[src/rtl/fp_mul_pipe.sv]
// ============================================================================
// Module   : fp_mul_pipe
// Brief    : 3-stage signed fixed-point multiplier with trunc/round and
//            wrap/saturate output quantisation, valid/ready flow control.
//            Optional macro FP_MUL_PIPE_SATCNT_EN adds a 16-bit saturation counter.
// Revision : 1.0 - initial release
// ============================================================================
`default_nettype none

module fp_mul_pipe #(
    parameter int NB_IN_A  = 8,
    parameter int NBF_IN_A = 6,
    parameter int NB_IN_B  = 12,
    parameter int NBF_IN_B = 11,
    parameter int NB_OUT   = 12,
    parameter int NBF_OUT  = 11
) (
    input  logic                      i_clock,
    input  logic                      i_reset,
    input  logic                      i_valid,
    output logic                      o_ready,
    input  logic signed [NB_IN_A-1:0] i_A,
    input  logic signed [NB_IN_B-1:0] i_B,
    input  logic [1:0]                i_mode,
    output logic                      o_valid,
    input  logic                      i_ready,
    output logic signed [NB_OUT-1:0]  o_data,
    output logic                      o_ovf,
    output logic                      o_ovf_sticky,
    input  logic                      i_clr_ovf
`ifdef FP_MUL_PIPE_SATCNT_EN
    ,
    output logic [15:0]               o_sat_count
`endif
);

    localparam int c_NB_PROD  = NB_IN_A + NB_IN_B;
    localparam int c_NBF_PROD = NBF_IN_A + NBF_IN_B;
    localparam int c_SHIFT    = c_NBF_PROD - NBF_OUT;

    logic w_en;

    // Stage 1: operands and mode
    logic                      r_s1_valid;
    logic signed [NB_IN_A-1:0] r_a;
    logic signed [NB_IN_B-1:0] r_b;
    logic [1:0]                r_s1_mode;

    // Stage 2: full-resolution product
    logic                        r_s2_valid;
    logic signed [c_NB_PROD-1:0] r_prod;
    logic [1:0]                  r_s2_mode;

    logic signed [c_NB_PROD-1:0] w_a_ext;
    logic signed [c_NB_PROD-1:0] w_b_ext;
    logic signed [c_NB_PROD-1:0] w_prod;

    logic signed [c_NB_PROD:0]   w_ext;
    logic signed [c_NB_PROD:0]   w_half;
    logic signed [c_NB_PROD:0]   w_rnd;
    logic signed [c_NB_PROD:0]   w_q;
    logic                        w_ovf;
    logic                        w_sat_mode;
    logic [NB_OUT-1:0]           w_data;
    logic                        w_emit_ovf;

`ifdef FP_MUL_PIPE_SATCNT_EN
    logic        r_out_sat;
    logic [15:0] r_sat_count;
`endif

    assign w_en    = i_ready | ~o_valid;
    assign o_ready = w_en;

    // Full-width sign extension keeps the product exact in c_NB_PROD bits
    assign w_a_ext = {{NB_IN_B{r_a[NB_IN_A-1]}}, r_a};
    assign w_b_ext = {{NB_IN_A{r_b[NB_IN_B-1]}}, r_b};
    assign w_prod  = w_a_ext * w_b_ext;

    // One guard bit above the product so adding the half LSB cannot wrap
    assign w_ext = {r_prod[c_NB_PROD-1], r_prod};

    generate
        if (c_SHIFT > 0) begin : g_round
            localparam logic [c_NB_PROD:0] c_HALF =
                {{c_NB_PROD{1'b0}}, 1'b1} << (c_SHIFT - 1);
            assign w_half = r_s2_mode[1] ? $signed(c_HALF) : '0;
        end else begin : g_no_round
            assign w_half = '0;
        end
    endgenerate

    assign w_rnd = w_ext + w_half;
    assign w_q   = w_rnd >>> c_SHIFT;

    // In range only if every bit from the output sign upward agrees
    assign w_ovf      = ~((&w_q[c_NB_PROD:NB_OUT-1]) | ~(|w_q[c_NB_PROD:NB_OUT-1]));
    assign w_sat_mode = r_s2_mode[0] ^ r_s2_mode[1];

    always_comb begin
        w_data = w_q[NB_OUT-1:0];
        if (w_ovf && w_sat_mode) begin
            w_data = {w_q[c_NB_PROD], {(NB_OUT-1){~w_q[c_NB_PROD]}}};
        end
    end

    always_ff @(posedge i_clock) begin
        if (i_reset) begin
            r_s1_valid <= 1'b0;
            r_a        <= '0;
            r_b        <= '0;
            r_s1_mode  <= '0;
            r_s2_valid <= 1'b0;
            r_prod     <= '0;
            r_s2_mode  <= '0;
            o_valid    <= 1'b0;
            o_data     <= '0;
            o_ovf      <= 1'b0;
        end else if (w_en) begin
            r_s1_valid <= i_valid;
            r_a        <= i_A;
            r_b        <= i_B;
            r_s1_mode  <= i_mode;
            r_s2_valid <= r_s1_valid;
            r_prod     <= w_prod;
            r_s2_mode  <= r_s1_mode;
            o_valid    <= r_s2_valid;
            o_data     <= w_data;
            o_ovf      <= w_ovf;
        end
    end

    assign w_emit_ovf = o_valid & i_ready & o_ovf;

    always_ff @(posedge i_clock) begin
        if (i_reset) begin
            o_ovf_sticky <= 1'b0;
        end else if (w_emit_ovf) begin
            o_ovf_sticky <= 1'b1;
        end else if (i_clr_ovf) begin
            o_ovf_sticky <= 1'b0;
        end
    end

`ifdef FP_MUL_PIPE_SATCNT_EN
    always_ff @(posedge i_clock) begin
        if (i_reset) begin
            r_out_sat   <= 1'b0;
            r_sat_count <= '0;
        end else begin
            if (w_en) begin
                r_out_sat <= w_sat_mode;
            end
            if (w_emit_ovf && r_out_sat) begin
                if (i_clr_ovf) begin
                    r_sat_count <= 16'd1;
                end else if (r_sat_count != 16'hFFFF) begin
                    r_sat_count <= r_sat_count + 16'd1;
                end
            end else if (i_clr_ovf) begin
                r_sat_count <= '0;
            end
        end
    end

    assign o_sat_count = r_sat_count;
`endif

endmodule

`default_nettype wire
[config.mk]
export PLATFORM = ihp-sg13g2
export DESIGN_NAME = fp_mul_pipe
export DESIGN_NICKNAME = d
export VERILOG_FILES = /design/src/rtl/fp_mul_pipe.sv
export SDC_FILE = /design/constraint.sdc
export NUM_CORES = 1
export LEC_CHECK = 0
export BUFFER_PORTS_ARGS = -buffer_cell sg13g2_buf_2
export CAP_MARGIN = 30
export CORE_ASPECT_RATIO = 0.8
export CORE_UTILIZATION = 64
export CTS_CLUSTER_DIAMETER = 80
export DETAILED_ROUTE_END_ITERATION = 16
export PLACE_DENSITY = 0.83
export SLEW_MARGIN = 30
export SYNTH_ARGS = -nofsm -noshare
export SYNTH_HDL_FRONTEND = slang
export SYNTH_SLANG_ARGS = --single-unit
[constraint.sdc]
create_clock -name i_clock -period 3.6 [get_ports i_clock]
set_clock_uncertainty 0.05 [all_clocks]
set_input_delay 0.72 -clock i_clock [delete_from_list [all_inputs] [get_ports i_clock]]
set_output_delay 0.72 -clock i_clock [all_outputs]
set_load 0.02 [all_outputs]
==> impl_metrics.yaml, run 1 <==
status:
  status: "finished, final reports clean"
detailed_routing:
  vias: 7403
  drtPass1Iterations: 5
  wirelength_um: 25400
  dr.first_iter.drc_count: 397
  drtAntennaViolNets: 0
  avgViaCountPerCell: 6.10
  drc: 0
  post_drt_wl_per_cell_um: 20.9
grt:
  antenna_found_initial: 0
  grtUsageTotal_pct: 10.6
  grt-ovfl-total: 0
  grt_busiest_layer: "Metal2"
  metal2_usage_pct: 25.2
  grt_pass1_vias: 7161
  grtUsagemetal3_pct: 18.0
  grt_first_pass_wirelength_um: 41400
  grt_max_degree: 9
  grtUsagemetal4_pct: 0.0572
layout:
  drive_gt1_share_pct: 5.52
  area.growth.synth_to_final_pct: 4.55
  antennaDiodeCount: 0
  fin_nets: 1243
  final_common_cell: "nand2_1"
  final_cell_mix: "189 x nand2_1, 105 x xnor2_1, 92 x o21ai_1, 90 x buf_1, 88 x a21oi_1"
  instances_no_fill: 1214
  fin_area_um2: 13900
yosys:
  ys_warn_count: 1
  postSynthCellCount: 1097
  yosysSeqAreaShare_pct: 20.7
  yosysUniqueCellTypes: 38
  synth_area_um2: 13300
  avgSynthCellArea_um2: 12.1
  ys_seq_elements: 56
power:
  power_mw: 1.96
  power_leakage_nw: 435
  irDropWorstVdd_mv: 2.51
  power_density_nw_per_um2: 141
sta:
  worst_slew_pin_slew_ps: 364
  finalSetupViolations: 0
  fin_crit_ps: 3300
  clock.fmax_mhz: 303
  fin_crit_sh_pct: 91.8
  drv_fanout: 0
  tns_ps: 0
  slew_viol_final: 0
  finalHoldViolations: 0
  relSlewSlack_pct: 85.5
flow_run:
  max-cap-violations: 0
critical_path:
  reg2reg_slack_ps: 300
  arrival_ps: 3300
  worst-setup-path-type: "reg -> reg"
  critical_path.max_fanout: 8
  crit_path_start_kind: "flip-flop"
  worstPathRequired_ps: 3590
  cp-end-kind: "flip-flop"
hold_path:
  hold_path.class: "reg -> reg"
place:
  placed_cell_area_um2: 13600
  hpwlAfterDp_um: 20500
  port-buffer-count: 42
  gp_congestion: 0.512
  dp.cells: 1196
die:
  fp.dieArea_um2: 32100
  die_w_um: 196
  initial_core_util_pct: 66.3
  ios: 43
  die_h_um: 164
  nWellTaps: 0
  rows: 33
  core-area_um2: 20000
clocking:
  cts_made_buffers: 9
  clock-sinks: 56
  cts_root_buffer: "buf_8"
  cts.path.max_buffers: 2
  clk_pin_slew_ps: 40
  ctsHoldBuffers: 0
  clk_latency_ps: 180
  cts_tree: "built"
  h-tree-depth: 3
==> worst max-delay path, stage by stage, from the launching register on <==
cell	delay (ps)
dfrbpq_1	240
buf_1	200
buf_1	200
nand2_1	90
xnor2_1	110
xnor2_1	140
o21ai_1	190
nand3_1	210
and3_1	160
o21ai_1	200
a21oi_1	130
o21ai_1	140
and3_1	150
or4_1	180
o21ai_1	150
a221oi_1	170
buf_2	130
nor3_1	40
or2_2	140
a221oi_1	140
==> synth_stat cells <==
cell type	count	area (µm²)
buf_1	31	225
or2_2	4	43.5
inv_1	49	267
nand3_1	37	336
or3_2	1	14.5
or4_1	2	29.0
mux2_1	7	127
a21o_1	29	368
buf_2	18	163
and4_1	1	14.5
nand2_2	1	10.9
or3_1	2	25.4
nand2_1	189	1370
nand4_1	20	218
nor2b_1	17	154
and3_1	11	140
and2_1	28	254
a21o_2	1	14.5
a21oi_1	90	816
nor2_1	72	523
a21oi_2	2	29.0
a221oi_1	28	406
dfrbpq_1	56	2740
or2_1	19	172
nor3_1	24	218
xnor2_1	105	1520
buf_8	14	330
buf_16	3	136
xor2_1	47	682
nor4_1	1	10.9
buf_4	15	218
nand2b_1	41	372
and4_2	2	32.7
nand3b_1	6	76.2
a22oi_1	30	325
o21ai_1	92	835
tiehi	1	7.26
nor3_2	1	16.3
==> power breakdown <==
part	internal [mW]	total [mW]	switching, mW
registers	0.933	0.976	0.0434
clock network	0.184	0.342	0.157
logic	0.264	0.641	0.377
==> repair_timing <==
action                     4_1_cts  5_1_grt
gates resized for setup          0        2
setup buffers                    0        9
setup endpoints to repair        0        3
==> flip-flops by register name, summed over array words and instances (netlist names), 2 cells and up <==
signal,cells
r_s2_mode,2
r_prod,15
r_b,12
r_s1_mode,2
o_data,12
r_a,8
==> per-layer routing <==
layer   part of all wire, %  vias up  wire [µm]
Metal1                    -     3911          -
Metal2                   49     3285      12300
Metal3                   48      202      12100
Metal4                  3.5        5        879
Metal5                0.075        -         19
==> through the flow <==
step	hold WS, ps	util (%)	setup slack [ps]
CTS	247	68.9	190
finish	243	69.3	296
global route	260	69.3	-0.497
global placement	236	67.8	394
detailed placement	238	67.8	216
floorplan	220	-	900
==> cells by family after synthesis <==
kind of cell | Yosys count | synth area share [%]
other | 1 | 0.0548
AOI/OAI and AO/OA | 272 | 21.1
and+or+nand+nor | 479 | 30.4
muxes | 7 | 0.959
buffers and inverters | 130 | 10.1
DFF | 56 | 20.7
xor gates and xnor gates | 152 | 16.7
==> worst paths after layout <==
check                                from                       to  cells past startpoint
hold / removal    o_data[11]$_SDFFE_PP0P_  o_data[11]$_SDFFE_PP0P_                      2
hold reg to reg   o_data[11]$_SDFFE_PP0P_  o_data[11]$_SDFFE_PP0P_                      2
setup / recovery      r_b[3]$_SDFFE_PP0P_  r_prod[18]$_SDFFE_PP0P_                     19
setup reg to reg      r_b[3]$_SDFFE_PP0P_  r_prod[18]$_SDFFE_PP0P_                     19
==> cell type report <==
| cell class | instances | area [µm²] |
|---|---|---|
| multi-input combinational | 910 | 9170 |
| tie | 56 | 406 |
| inverter | 49 | 267 |
| sequential | 56 | 2740 |
| fill | 1095 | 6150 |
| clock buffer | 9 | 212 |
| timing repair buffer | 134 | 1050 |
Note: power is estimated with default switching activity, not from simulation.
==> inputs of run 2 (changes only) <==
--- a/config.mk
+++ b/config.mk
@@ -5,13 +5,14 @@
 export SDC_FILE = /design/constraint.sdc
 export NUM_CORES = 1
 export LEC_CHECK = 0
-export BUFFER_PORTS_ARGS = -buffer_cell sg13g2_buf_2
 export CAP_MARGIN = 30
 export CORE_ASPECT_RATIO = 0.8
-export CORE_UTILIZATION = 64
+export CORE_UTILIZATION = 65
 export CTS_CLUSTER_DIAMETER = 80
 export DETAILED_ROUTE_END_ITERATION = 16
-export PLACE_DENSITY = 0.83
+export DONT_BUFFER_PORTS = 1
+export MAX_ROUTING_LAYER = Metal4
+export PLACE_DENSITY = 0.82
 export SLEW_MARGIN = 30
 export SYNTH_ARGS = -nofsm -noshare
 export SYNTH_HDL_FRONTEND = slang
==> run 2 against run 1 <==
Sequential power up 2%. Setup slack worse by 53 ps. Routed wire length down 1.3%. Maximum frequency down 1.6%. Flip-flop and latch count unchanged. Sequential share of layout area up 0.77 points. Hold slack better by 1.2 ps. Register-to-register slack worse by 50 ps.
==> impl_metrics.yaml, run 2 (synthesis gave the netlist of run 1 again) <==
sta:
  clock.fmax_mhz: 298
  fin_crit_sh_pct: 93.2
  fin_ws_ps: 243
  slew_viol_final: 0
  worst_slew_pin_slew_ps: 390
  fin_crit_ps: 3360
  relSlewSlack_pct: 84.4
  finalSetupViolations: 0
  rsz0062_at_grt: "false"
  tns_ps: 0
  drv_fanout: 0
  finalHoldViolations: 0
die:
  initial_core_util_pct: 66.7
  die_w_um: 195
  fp.dieArea_um2: 31700
  nWellTaps: 0
  die_h_um: 163
  ios: 43
  rows: 33
  core-area_um2: 19900
layout:
  multiInputGateArea_um2: 9160
  final_core_util_pct: 67.1
  final_common_cell: "nand2_1"
  top_regs: "r_prod: 15 flops, o_data: 12 flops, r_b: 12 flops"
  final_cell_mix: "189 x nand2_1, 105 x xnor2_1, 92 x o21ai_1, 90 x a21oi_1, 72 x nor2_1"
  fill_cells: 1089
  register_area_um2: 2740
  drive_gt1_share_pct: 2.25
  top_register: "r_prod"
  area.growth.synth_to_final_pct: 0.643
  fin_nets: 1183
  antennaDiodeCount: 0
  largest_reg_flops: 15
critical_path:
  cp-end-kind: "flip-flop"
  worstPathRequired_ps: 3590
  cp_top_family: "compound AO/OA/AOI/OAI gates"
  critical_path.max_fanout: 8
  cpPeakStageDelay_ps: 260
  crit_path_start_kind: "flip-flop"
  cp.buffers_inverters: 2
  worst-setup-path-type: "reg -> reg"
  crit_chain: "buf_1, buf_1, a22oi_1, a22oi_1, or2_1, a21o_1, nor2b_1, xnor2_1, xor2_1, a21o_1, a221oi_1, nor3_1, or4_1, a221oi_1, o21ai_1, and2_1, a21o_1, a221oi_1"
  cpMaxStageDelayCell: "or4_1"
  arrival_ps: 3350
detailed_routing:
  drtAntennaViolNets: 0
  drtPass1Iterations: 4
  drc: 0
  avgViaCountPerCell: 6.26
  vias: 7224
  wirelength_um: 25000
  post_drt_wl_per_cell_um: 21.7
  dr.first_iter.drc_count: 449
grt:
  grtUsagemetal4_pct: 0.0574
  grtUsageTotal_pct: 14.8
  grt_busiest_layer: "Metal2"
  grt_first_pass_wirelength_um: 41400
  metal2_usage_pct: 26.4
  grt-ovfl-total: 0
  antenna_found_initial: 0
  grtUsagemetal3_pct: 17.3
  grt_max_degree: 57
  grt_pass1_vias: 7041
clocking:
  clk_pin_slew_ps: 40
  cts_tree: "built"
  clock-sinks: 56
  cts.path.max_buffers: 2
  cts_made_buffers: 9
  clk_latency_ps: 180
  cts_root_buffer: "buf_8"
  h-tree-depth: 3
place:
  port-buffer-count: 0
  hpwlAfterDp_um: 20200
  dp_worst_setup_slack_ps: 309
  gp_congestion: 0.607
power:
  power_leakage_nw: 454
  power_mw: 1.92
  power_density_nw_per_um2: 144
  irDropWorstVdd_mv: 3.55
hold_path:
  hold_path.class: "reg -> reg"
status:
  status: "finished, final reports clean"
flow_run:
  max-cap-violations: 0
==> run 2: routing by layer <==
layer / share of wire [%] / wire length, µm
Metal5: 0 / 0
Metal4: 4.0 / 1010
Metal3: 46 / 11600
Metal2: 50 / 12400
==> run 2: cell type report <==
| class | count | area share (%) |
|---|---|---|
| Multi-Input combinational cell | 910 | 68.7 |
| Sequential cell | 56 | 20.6 |
| Timing Repair Buffer | 74 | 4.10 |
| Tie cell | 56 | 3.05 |
| Inverter | 49 | 2.00 |
| Clock buffer | 9 | 1.59 |
==> run 2: stage by stage <==
step	instances	hold slack [ps]	instance area (µm²)
detailed placement	1144	241	13100
floorplan	1152	220	13600
finish	1154	244	13300
global route	1154	267	13300
CTS	1153	246	13300
global placement	1144	231	13100
==> run 2: final timing paths <==
kind | to | cells after the start | slack (ps) | from
worst max-delay path | r_prod[18]$_SDFFE_PP0P_ | 18 | 240 | r_b[2]$_SDFFE_PP0P_
worst min-delay path | o_valid$_SDFFE_PP0P_ | 2 | 240 | r_s2_valid$_SDFFE_PP0P_
worst max register to register | r_prod[18]$_SDFFE_PP0P_ | 18 | 240 | r_b[2]$_SDFFE_PP0P_
worst min register to register | o_valid$_SDFFE_PP0P_ | 2 | 240 | r_s2_valid$_SDFFE_PP0P_
==> run 2: repair_timing <==
item                                    in CTS  in global routing
resized for setup                            0                  2
hold buffers                                 0                  0
endpoints found under the setup margin       0                  3
hold endpoints to repair                     0                  0
setup buffers                                0                  1
==> run 2: tightest hold or removal path: stages (launching register included) <==
cell	delay (ps)
dfrbpq_1	180
inv_1	40
a21oi_1	50
==> run 2: where the power goes <==
group | internal [mW] | total, mW | switching [mW]
Combinational | 0.240 | 0.585 | 0.345
Clock | 0.185 | 0.346 | 0.161
Sequential | 0.933 | 0.992 | 0.0585
==> inputs of run 3 (changes only) <==
--- a/config.mk
+++ b/config.mk
@@ -12,7 +12,7 @@
 export DETAILED_ROUTE_END_ITERATION = 16
 export DONT_BUFFER_PORTS = 1
 export MAX_ROUTING_LAYER = Metal4
-export PLACE_DENSITY = 0.82
+export PLACE_DENSITY_LB_ADDON = 0.2
 export SLEW_MARGIN = 30
 export SYNTH_ARGS = -nofsm -noshare
 export SYNTH_HDL_FRONTEND = slang
==> run 3 against run 2 <==
Cell count increased by 0.87%. Highest routed layer unchanged. Critical path depth increased by 1. Die area unchanged. Clock power barely moved. Total power up 0.19%. Hold slack got worse by 2.6 ps. Sequential share of layout area down 0.16 points.
==> impl_metrics.yaml, run 3 (synthesis gave the netlist of run 1 again) <==
grt:
  antenna_found_initial: 0
  grt_max_degree: 57
  grt-ovfl-total: 0
  grt_first_pass_wirelength_um: 40900
  grt_pass1_vias: 7063
  grtUsageTotal_pct: 14.6
critical_path:
  cpPeakStageDelay_ps: 280
  crit_path_start_kind: "flip-flop"
  arrival_ps: 3330
  worstPathRequired_ps: 3580
  cpMaxStageDelayCell: "a221oi_1"
  reg2reg_slack_ps: 260
  r2r-end: "r_prod[18]$_SDFFE_PP0P_"
  critical_path.max_fanout: 7
  ff2ff_path_depth: 19
  cp_common_cell: "xnor2_1"
  reg2reg_from: "r_a[3]$_SDFFE_PP0P_"
  cp-end-kind: "flip-flop"
  worst-setup-path-type: "reg -> reg"
  crit_chain: "buf_2, buf_1, nand2_1, xor2_1, xor2_1, buf_1, a21o_1, a22oi_1, xnor2_1, xnor2_1, xnor2_1, nand2_1, nand4_1, nand4_1, a221oi_1, o21ai_1, and2_1, a21o_1, a221oi_1"
hold_path:
  whs_path_depth: 2
  hold_end: "r_b[10]$_SDFFE_PP0P_"
  holdCritStartpoint: "r_b[10]$_SDFFE_PP0P_"
  hold_path.class: "reg -> reg"
power:
  power_leakage_nw: 448
  power_density_nw_per_um2: 143
  irDropWorstVdd_mv: 4.21
layout:
  instances_no_fill: 1164
  area.growth.synth_to_final_pct: 1.44
  fin_nets: 1193
  top_register: "r_prod"
  final_common_cell: "nand2_1"
  drive_gt1_share_pct: 3.01
  largest_reg_flops: 15
  top_regs: "r_prod: 15 flops, o_data: 12 flops, r_b: 12 flops"
  final_cell_mix: "189 x nand2_1, 105 x xnor2_1, 92 x o21ai_1, 87 x a21oi_1, 73 x buf_1"
  antennaDiodeCount: 0
sta:
  drv_fanout: 0
  fin_crit_sh_pct: 92.9
  finalSetupViolations: 0
  fin_crit_ps: 3340
  finalHoldViolations: 0
  worst_slew_pin_slew_ps: 401
  slew_viol_final: 0
  relSlewSlack_pct: 84.0
  clock.fmax_mhz: 299
  fin_ws_ps: 256
die:
  die_w_um: 195
  initial_core_util_pct: 66.7
  rows: 33
  nWellTaps: 0
  core-area_um2: 19900
  die_h_um: 163
  fp.dieArea_um2: 31700
  ios: 43
clocking:
  h-tree-depth: 3
  cts_root_buffer: "buf_8"
  cts_tree: "built"
  cts_made_buffers: 9
  clock-sinks: 56
  cts.path.max_buffers: 2
  clk_latency_ps: 180
  clk_pin_slew_ps: 40
place:
  hpwlAfterDp_um: 19700
  port-buffer-count: 0
  dp_worst_setup_slack_ps: 247
  dp.cells: 1140
  gp_congestion: 0.616
detailed_routing:
  vias: 7142
  wirelength_um: 24500
  post_drt_wl_per_cell_um: 21.0
  avgViaCountPerCell: 6.14
  drtAntennaViolNets: 0
  dr.first_iter.drc_count: 522
  drtPass1Iterations: 5
  drc: 0
flow_run:
  max-cap-violations: 0
status:
  status: "finished, final reports clean"
run 3: cell count changes in the layout (fill, tap and decap cells not counted), sizes merged:
cell / change
buf: +10
run 3: routing by layer:
layer | track usage, % | wire length [µm] | vias up
Metal1 | - | - | 3814
Metal2 | 24.8 | 11800 | 3135
Metal3 | 17.8 | 11700 | 193
Metal4 | 0.100 | 934 | 0
Metal5 | - | 0 | -
run 3: worst max path at each step:
| stage | from | endpoint | slack (ps) | depth (start not counted) |
|---|---|---|---|---|
| after floorplan | r_a[3]$_SDFFE_PP0P_ | r_prod[18]$_SDFFE_PP0P_ | 900 | 18 |
| after global placement | r_a[3]$_SDFFE_PP0P_ | r_prod[18]$_SDFFE_PP0P_ | 390 | 17 |
| after detailed placement | r_a[2]$_SDFFE_PP0P_ | r_prod[18]$_SDFFE_PP0P_ | 250 | 18 |
| after CTS | r_a[2]$_SDFFE_PP0P_ | r_prod[18]$_SDFFE_PP0P_ | 230 | 18 |
| after global routing | r_a[3]$_SDFFE_PP0P_ | r_prod[18]$_SDFFE_PP0P_ | -20 | 19 |
| final | r_a[3]$_SDFFE_PP0P_ | r_prod[18]$_SDFFE_PP0P_ | 260 | 19 |
run 3: cell type report:
| type | count | area, µm² |
|---|---|---|
| Clock buffer | 9 | 212 |
| Sequential cell | 56 | 2740 |
| Fill cell | 1093 | 6440 |
| Multi-Input combinational cell | 910 | 9180 |
| Tie cell | 56 | 406 |
| Timing Repair Buffer | 84 | 635 |
| Inverter | 49 | 267 |
run 3: repair_timing:
action                     4_1_cts  5_1_grt
gates resized for setup          0        5
hold buffers                     0        0
setup endpoints to repair        0        3
setup buffers                    0       15
run 3: metrics by stage:
stage               area, µm²  total power, mW  setup TNS (ps)  utilization, %  hold slack (ps)
CTS                     13300             1.92               0            66.9              245
floorplan               13600             1.49               0               -              220
global placement        13100             1.56               0            65.8              232
global route            13400             2.03           -16.3            67.6              262
detailed placement      13100             1.57               0            65.8              236
finish                  13400             1.93               0            67.6              242
run 3: critical path: cells and delay by family (launching register included):
kind	cells	cell delay, ps
flip-flops	1	240
AND/OR/NAND/NOR	5	610
XOR/XNOR	5	910
AO/OA/AOI/OAI	6	910
buffers and inverters	3	480
run 3: where the power goes:
group	internal (mW)	switching (mW)	total, mW
clock network	0.185	0.160	0.345
logic	0.245	0.344	0.590
registers	0.933	0.0588	0.992
